===== config.mk =====
export PLATFORM = ihp-sg13g2
export DESIGN_NAME = bird_sprite_renderer
export DESIGN_NICKNAME = d
export VERILOG_FILES = /design/src/rtl/bird_gfx_pkg.sv /design/src/rtl/bird_sprite_rom.sv /design/src/rtl/bird_sprite_renderer.sv
export SDC_FILE = /design/constraint.sdc
export NUM_CORES = 1
export LEC_CHECK = 0
export ABC_AREA = 1
export BUFFER_PORTS_ARGS = -buffer_cell sg13g2_buf_2
export CORE_MARGIN = 30
export CORE_UTILIZATION = 64
export DETAILED_ROUTE_END_ITERATION = 16
export PLACE_DENSITY = 0.89
export SETUP_SLACK_MARGIN = 0.05
export SYNTH_ARGS = -nofsm -noshare
export SYNTH_HDL_FRONTEND = slang
export SYNTH_SLANG_ARGS = --single-unit

===== constraint.sdc =====
create_clock -name clock -period 4.9 [get_ports clock]
set_input_delay 0.735 -clock clock [delete_from_list [all_inputs] [get_ports clock]]
set_output_delay 0.735 -clock clock [all_outputs]
set_load 0.05 [all_outputs]

===== src/rtl/bird_gfx_pkg.sv =====
// Shared graphics definitions for the bird sprite: palette index type,
// 24-bit RGB constants per palette entry, and the procedural sprite art
// used as the ROM image.
package bird_gfx_pkg;

  typedef enum logic [2:0] {
    TRANSPARENT = 3'd0,
    BLACK       = 3'd1,
    RED         = 3'd2,
    ORANGE      = 3'd3,
    YELLOW      = 3'd4,
    WHITE       = 3'd5
  } color_t;

  localparam logic [23:0] RGB_BLACK  = 24'h000000;
  localparam logic [23:0] RGB_RED    = 24'hFF0000;
  localparam logic [23:0] RGB_ORANGE = 24'hFF8000;
  localparam logic [23:0] RGB_YELLOW = 24'hFFFF00;
  localparam logic [23:0] RGB_WHITE  = 24'hFFFFFF;

  function automatic logic [23:0] palette_rgb(input color_t c);
    case (c)
      BLACK:   return RGB_BLACK;
      RED:     return RGB_RED;
      ORANGE:  return RGB_ORANGE;
      YELLOW:  return RGB_YELLOW;
      WHITE:   return RGB_WHITE;
      default: return 24'h000000;
    endcase
  endfunction

  // Sprite image: yellow body, white eye with black pupil, orange beak,
  // and a white wing whose rows move down by two per animation frame.
  // Row 0 and the outer columns are transparent.
  function automatic color_t bird_pixel(input int unsigned frame,
                                        input int unsigned r,
                                        input int unsigned c,
                                        input int unsigned w,
                                        input int unsigned h);
    if (r == 0 || c == 0 || c == w - 1)                          return TRANSPARENT;
    if (r == 3 && c == w - 6)                                    return WHITE;
    if (r == 3 && c == w - 5)                                    return BLACK;
    if (r >= h / 2 - 1 && r <= h / 2 && c >= w - 3 && c <= w - 2) return ORANGE;
    if (r >= 3 + 2 * frame && r <= 4 + 2 * frame && c >= 3 && c <= 7) return WHITE;
    if (c >= 1 && c <= w - 4)                                    return YELLOW;
    return TRANSPARENT;
  endfunction

endpackage


===== src/rtl/bird_sprite_rom.sv =====
// Sprite palette-index ROM, NUM_FRAMES*SPR_W*SPR_H entries of 3 bits.
// Ports: clock/reset (sync, active high), addr (linear frame/row/col
// address), idx (registered palette index, one-cycle read latency).
module bird_sprite_rom
  import bird_gfx_pkg::*;
#(
  parameter int SPR_W      = 18,
  parameter int SPR_H      = 12,
  parameter int NUM_FRAMES = 3,
  parameter int ADDR_W     = 10
) (
  input  logic              clock,
  input  logic              reset,
  input  logic [ADDR_W-1:0] addr,
  output logic [2:0]        idx
);

  localparam int DEPTH = NUM_FRAMES * SPR_W * SPR_H;

  logic [2:0] rom_mem [DEPTH];
  logic [2:0] idx_d, idx_q;

  // The init image is elaborated from the package art function so the
  // table stays constant and maps onto a ROM.
  for (genvar f = 0; f < NUM_FRAMES; f++) begin : g_frame
    for (genvar r = 0; r < SPR_H; r++) begin : g_row
      for (genvar c = 0; c < SPR_W; c++) begin : g_col
        assign rom_mem[f*SPR_W*SPR_H + r*SPR_W + c] =
          bird_pixel(f, r, c, SPR_W, SPR_H);
      end
    end
  end

  always_comb begin
    idx_d = '0;
    if (int'(addr) < DEPTH) idx_d = rom_mem[addr];
  end

  always_ff @(posedge clock) begin
    if (reset) idx_q <= '0;
    else       idx_q <= idx_d;
  end

  assign idx = idx_q;

endmodule


===== src/rtl/bird_sprite_renderer.sv =====
// Composites an animated bird sprite over a VGA background stream.
// Ports: clock/reset (sync, active high); row/col current VGA position;
// bird_y anchor row (latched on frame_start); flapping/dead animation
// controls; bg_* background colour; red/green/blue composited output
// and bird_px opaque-bird flag, both 2 cycles after row/col/bg_*.
module bird_sprite_renderer
  import bird_gfx_pkg::*;
#(
  parameter int SPR_W       = 18,
  parameter int SPR_H       = 12,
  parameter int BIRD_X      = 320,
  parameter int NUM_FRAMES  = 3,
  parameter int FLAP_PERIOD = 6,
  parameter int INIT_Y      = 240
) (
  input  logic       clock,
  input  logic       reset,
  input  logic [9:0] row,
  input  logic [9:0] col,
  input  logic [9:0] bird_y,
  input  logic       frame_start,
  input  logic       flapping,
  input  logic       dead,
  input  logic [7:0] bg_red,
  input  logic [7:0] bg_green,
  input  logic [7:0] bg_blue,
  output logic [7:0] red,
  output logic [7:0] green,
  output logic [7:0] blue,
  output logic       bird_px
);

  localparam int DEPTH = NUM_FRAMES * SPR_W * SPR_H;
  localparam int AW    = (DEPTH > 1) ? $clog2(DEPTH) : 1;
  localparam int AN_W  = (NUM_FRAMES > 1) ? $clog2(NUM_FRAMES) : 1;
  localparam int FC_W  = (FLAP_PERIOD > 1) ? $clog2(FLAP_PERIOD) : 1;

  localparam logic signed [11:0] HALF_H = 12'(SPR_H / 2);
  localparam logic signed [11:0] H_S    = 12'(SPR_H);
  localparam logic signed [11:0] W_S    = 12'(SPR_W);
  localparam logic signed [11:0] LEFT_S = 12'(BIRD_X - SPR_W / 2);

  logic [9:0]      y_d, y_q;
  logic [FC_W-1:0] flap_cnt_d, flap_cnt_q;
  logic [AN_W-1:0] anim_d, anim_q, anim_eff;

  logic signed [11:0] row_s, col_s, top_s;
  logic [11:0]        dr, dc;
  logic               in_win_d, in_win_q;
  logic [AW-1:0]      rom_addr;
  logic [2:0]         rom_idx;
  logic [23:0]        bg_d, bg_q;
  logic               dead_s_d, dead_s_q;

  color_t      pix_idx;
  logic        opaque;
  logic [23:0] rgb;
  logic [23:0] pix_d, pix_q;
  logic        bird_px_d, bird_px_q;

  // Frame-synchronous state: position and animation step.
  always_comb begin
    y_d        = frame_start ? bird_y : y_q;
    flap_cnt_d = flap_cnt_q;
    anim_d     = anim_q;
    if (dead) begin
      flap_cnt_d = '0;
      anim_d     = '0;
    end else if (flapping && frame_start) begin
      if (flap_cnt_q == FC_W'(FLAP_PERIOD - 1)) begin
        flap_cnt_d = '0;
        anim_d     = (anim_q == AN_W'(NUM_FRAMES - 1)) ? '0 : anim_q + 1'b1;
      end else begin
        flap_cnt_d = flap_cnt_q + 1'b1;
      end
    end
  end

  // Stage 1: window test in signed arithmetic so a sprite above row 0 clips
  // instead of wrapping; the address feeds the ROM's registered read.
  always_comb begin
    anim_eff = dead ? '0 : anim_q;
    row_s    = $signed({2'b00, row});
    col_s    = $signed({2'b00, col});
    top_s    = $signed({2'b00, y_q}) - HALF_H;
    in_win_d = (row_s >= top_s) && (row_s < top_s + H_S) &&
               (col_s >= LEFT_S) && (col_s < LEFT_S + W_S);
    dr       = row_s - top_s;
    dc       = col_s - LEFT_S;
    rom_addr = in_win_d ? AW'(32'(anim_eff) * 32'(SPR_W * SPR_H) +
                              32'(dr) * 32'(SPR_W) + 32'(dc))
                        : '0;
    bg_d     = {bg_red, bg_green, bg_blue};
    dead_s_d = dead;
  end

  bird_sprite_rom #(
    .SPR_W      (SPR_W),
    .SPR_H      (SPR_H),
    .NUM_FRAMES (NUM_FRAMES),
    .ADDR_W     (AW)
  ) u_rom (
    .clock (clock),
    .reset (reset),
    .addr  (rom_addr),
    .idx   (rom_idx)
  );

  // Stage 2: palette lookup, dead tint, composite over background.
  always_comb begin
    pix_idx = color_t'(rom_idx);
    opaque  = in_win_q && (pix_idx != TRANSPARENT);
    rgb     = palette_rgb(pix_idx);
    if (dead_s_q) rgb = {rgb[23:16], 1'b0, rgb[15:9], 1'b0, rgb[7:1]};
    pix_d     = opaque ? rgb : bg_q;
    bird_px_d = opaque;
  end

  always_ff @(posedge clock) begin
    if (reset) begin
      y_q        <= 10'(INIT_Y);
      flap_cnt_q <= '0;
      anim_q     <= '0;
      in_win_q   <= 1'b0;
      bg_q       <= '0;
      dead_s_q   <= 1'b0;
      pix_q      <= '0;
      bird_px_q  <= 1'b0;
    end else begin
      y_q        <= y_d;
      flap_cnt_q <= flap_cnt_d;
      anim_q     <= anim_d;
      in_win_q   <= in_win_d;
      bg_q       <= bg_d;
      dead_s_q   <= dead_s_d;
      pix_q      <= pix_d;
      bird_px_q  <= bird_px_d;
    end
  end

  assign red     = pix_q[23:16];
  assign green   = pix_q[15:8];
  assign blue    = pix_q[7:0];
  assign bird_px = bird_px_q;

endmodule


==> reports/metrics.cfg <==
[run_status]
status = complete, but fails checks
violations = max-fanout violations

[timing]
slew_violations = 0
setup_viol = 0
hold_viol = 0
rsz0062_at_grt = no
relSlewSlack_pct = 82.3
min_period_ps = 3210
skew_ps = 6.97
finalSetupTns_ps = 0
drv_fanout = 1
fin_crit_sh_pct = 65.6
holdWs_ps = 292
fmax_mhz = 311
worst_pin_slew_ps = 445

[place]
finalWeightedCongestion = 0.558
io_buffers = 83
place_hpwl_um = 15600

[drt]
wl_per_cell_um = 20.9
routed_wl_um = 19700
ant_nets = 0
vias_per_cell = 5.64
drt_pass1_iterations = 4
drc = 0
vias = 5298
drt_iter0_markers = 372

[worst_setup_path]
endpoint_kind = flip-flop
slowest_stage = nand3_1
critPathRequiredTime_ps = 5110
critical-path-top-delay-family = simple AND/OR/NAND/NOR gates
crit_path_frequent_cell = nand2_2
path_class = reg -> reg
max_stage_delay_ps = 300
critical_path_buf_inv_count = 5
critPathArrivalTime_ps = 3430
critical_path.max_fanout = 8
start_kind = flip-flop

[clocking]
cts_root_buffer = buf_4
ctsHoldBuffers = 0
htreeDepth = 4
cts_tree = done
cts_resized = 0
cts_setup_buffers = 0
path_clk_slew_ps = 40
cts_made_buffers = 17
clk_path_buf_depth = 2
clock_latency_ps = 330
cts.sinks = 69

[global_routing]
use_metal2_pct = 22.0
grt_use_metal3_pct = 11.4
grt.busiest_layer = Metal2
antenna_found_initial = 0
grt_overflow = 0
metal4_usage_pct = 0.0531
grt_pass1_vias = 5084
grt_pass1_wl_um = 31800
grt_max_degree = 17
gr-usage-all-layers_pct = 8.06

[yosys]
synthXorXnorAreaFrac_pct = 7.03
yosys.area.top_type = dfrbpq_1
seq_area_frac_synth_pct = 35.6
yosys_warnings = 1
synth-main-ff-cell = dfrbpq_1
synthCells = 762
syn_area_per_cell_um2 = 12.5
synthTopCellsByArea = dfrbpq_1, nand2_1, nand3_1
synth_seq_cells = 69
synth.distinct_cells = 33
yosysTopAreaCellShare_pct = 35.6
synthTopCellsByCount = nand2_1, nand3_1, inv_1
yosysMostFrequentCell = nand2_1
yosys-mux-area-fraction_pct = 0
synth-simple-area-share_pct = 38.1
syn_area_um2 = 9500
synth_comb_area_leader = simple AND/OR/NAND/NOR gates
synth-compound-area-share_pct = 10.7

[min_path]
hp-class = reg -> reg

[cells_and_area]
drive_gt1_share_pct = 19.1
syn_to_final_growth_pct = 16.9
nNetsFinal = 990
diodes = 0

[die]
fp.dieW_um = 182
core_um2 = 14700
rows = 32
taps = 0
die-height_um = 182
initial_core_util_pct = 64.7
dieArea_um2 = 33100
io_pins = 84

[power_and_ir_drop]
p_leak_uw = 0.292
p_per_area_nw_per_um2 = 151
vdd_drop_max_mv = 4.38

[flow_run]
maxCapViolCount = 0

==> report_power, final <==
part | internal (µW) | total (µW) | switching, µW
logic | 172 | 472 | 300
clock network | 252 | 414 | 161
registers | 784 | 791 | 6.24
==> layout make-up <==
type | instances | area (µm²)
multi-input combinational | 575 | 5310
fill | 654 | 3590
timing repair buffer | 103 | 898
clock inverter | 11 | 59.9
inverter | 96 | 562
clock buffer | 17 | 392
tie | 69 | 501
sequential | 69 | 3380
==> tightest hold or removal path, cell delays in order, from the launching register on <==
cell	delay, ps
dfrbpq_1	170
nand2_1	40
a21oi_1	50
==> registers in the layout, summed over array words and instances, names as in the netlist <==
name and flops:
anim_q 2, bg_q 24, bird_px 1, dead_s_q 1, flap_cnt_q 3, in_win_q 1
pix_q 24, u_rom.idx 3, y_q 10
==> per-stage QoR <==
stage / utilization [%] / std cells / power (µW) / setup slack [ps] / cell area, µm²
6_report: 75.6 / 940 / 1680 / 1690 / 11100
5_1_grt: 75.6 / 940 / 1760 / 1250 / 11100
4_1_cts: 75.6 / 940 / 1680 / 1730 / 11100
3_5_place_dp: 72.5 / 912 / 1260 / 1440 / 10600
3_3_place_gp: 72.5 / 912 / 1240 / 1600 / 10600
2_1_floorplan: - / 830 / 1170 / 2040 / 9990
==> path summary, 6_finish.rpt <==
check | from | to | slack (ps) | depth (start not counted)
min reg2reg | bg_q[0] | pix_q[0] | 290 | 2
max | y_q[1] | u_rom.idx[2] | 1690 | 27
min | bg_q[0] | pix_q[0] | 290 | 2
max reg2reg | y_q[1] | u_rom.idx[2] | 1690 | 27
==> kinds of logic after synthesis <==
kind of cell	after synthesis
AND/OR/NAND/NOR	424
buffers and inverters	117
AO/OA/AOI/OAI	105
flip-flops	69
XOR/XNOR	46
other	1
==> layout by cell type, fill, tap and decap left out <==
| cell | count |
|---|---|
| nor3_2 | 2 |
| dfrbpq_1 | 69 |
| a22oi_1 | 2 |
| buf_2 | 83 |
| and2_1 | 4 |
| nand2_1 | 162 |
| tiehi | 69 |
| nand2b_2 | 2 |
| inv_4 | 4 |
| buf_1 | 20 |
| and3_1 | 1 |
| nor2b_1 | 29 |
| and2_2 | 1 |
| nor2_1 | 51 |
| inv_1 | 93 |
| o21ai_1 | 33 |
| a21oi_1 | 58 |
| buf_4 | 1 |
| nand2b_1 | 15 |
| nand3_1 | 84 |
| nand4_1 | 12 |
| xnor2_1 | 39 |
| nor2_2 | 14 |
| xor2_1 | 7 |
| a21o_1 | 2 |
| nor2b_2 | 4 |
| buf_8 | 16 |
| nand3b_1 | 2 |
| nor3_1 | 7 |
| inv_2 | 10 |
| nor4_1 | 1 |
| nand2_2 | 33 |
| a21oi_2 | 10 |
==> routing by layer <==
metal / routed length (µm) / vias to the layer above
Metal1: - / 2762
Metal2: 10900 / 2333
Metal3: 7840 / 201
Metal4: 938 / 2
Metal5: 6 / -
No activity file was read; power rests on OpenSTA's default activity.
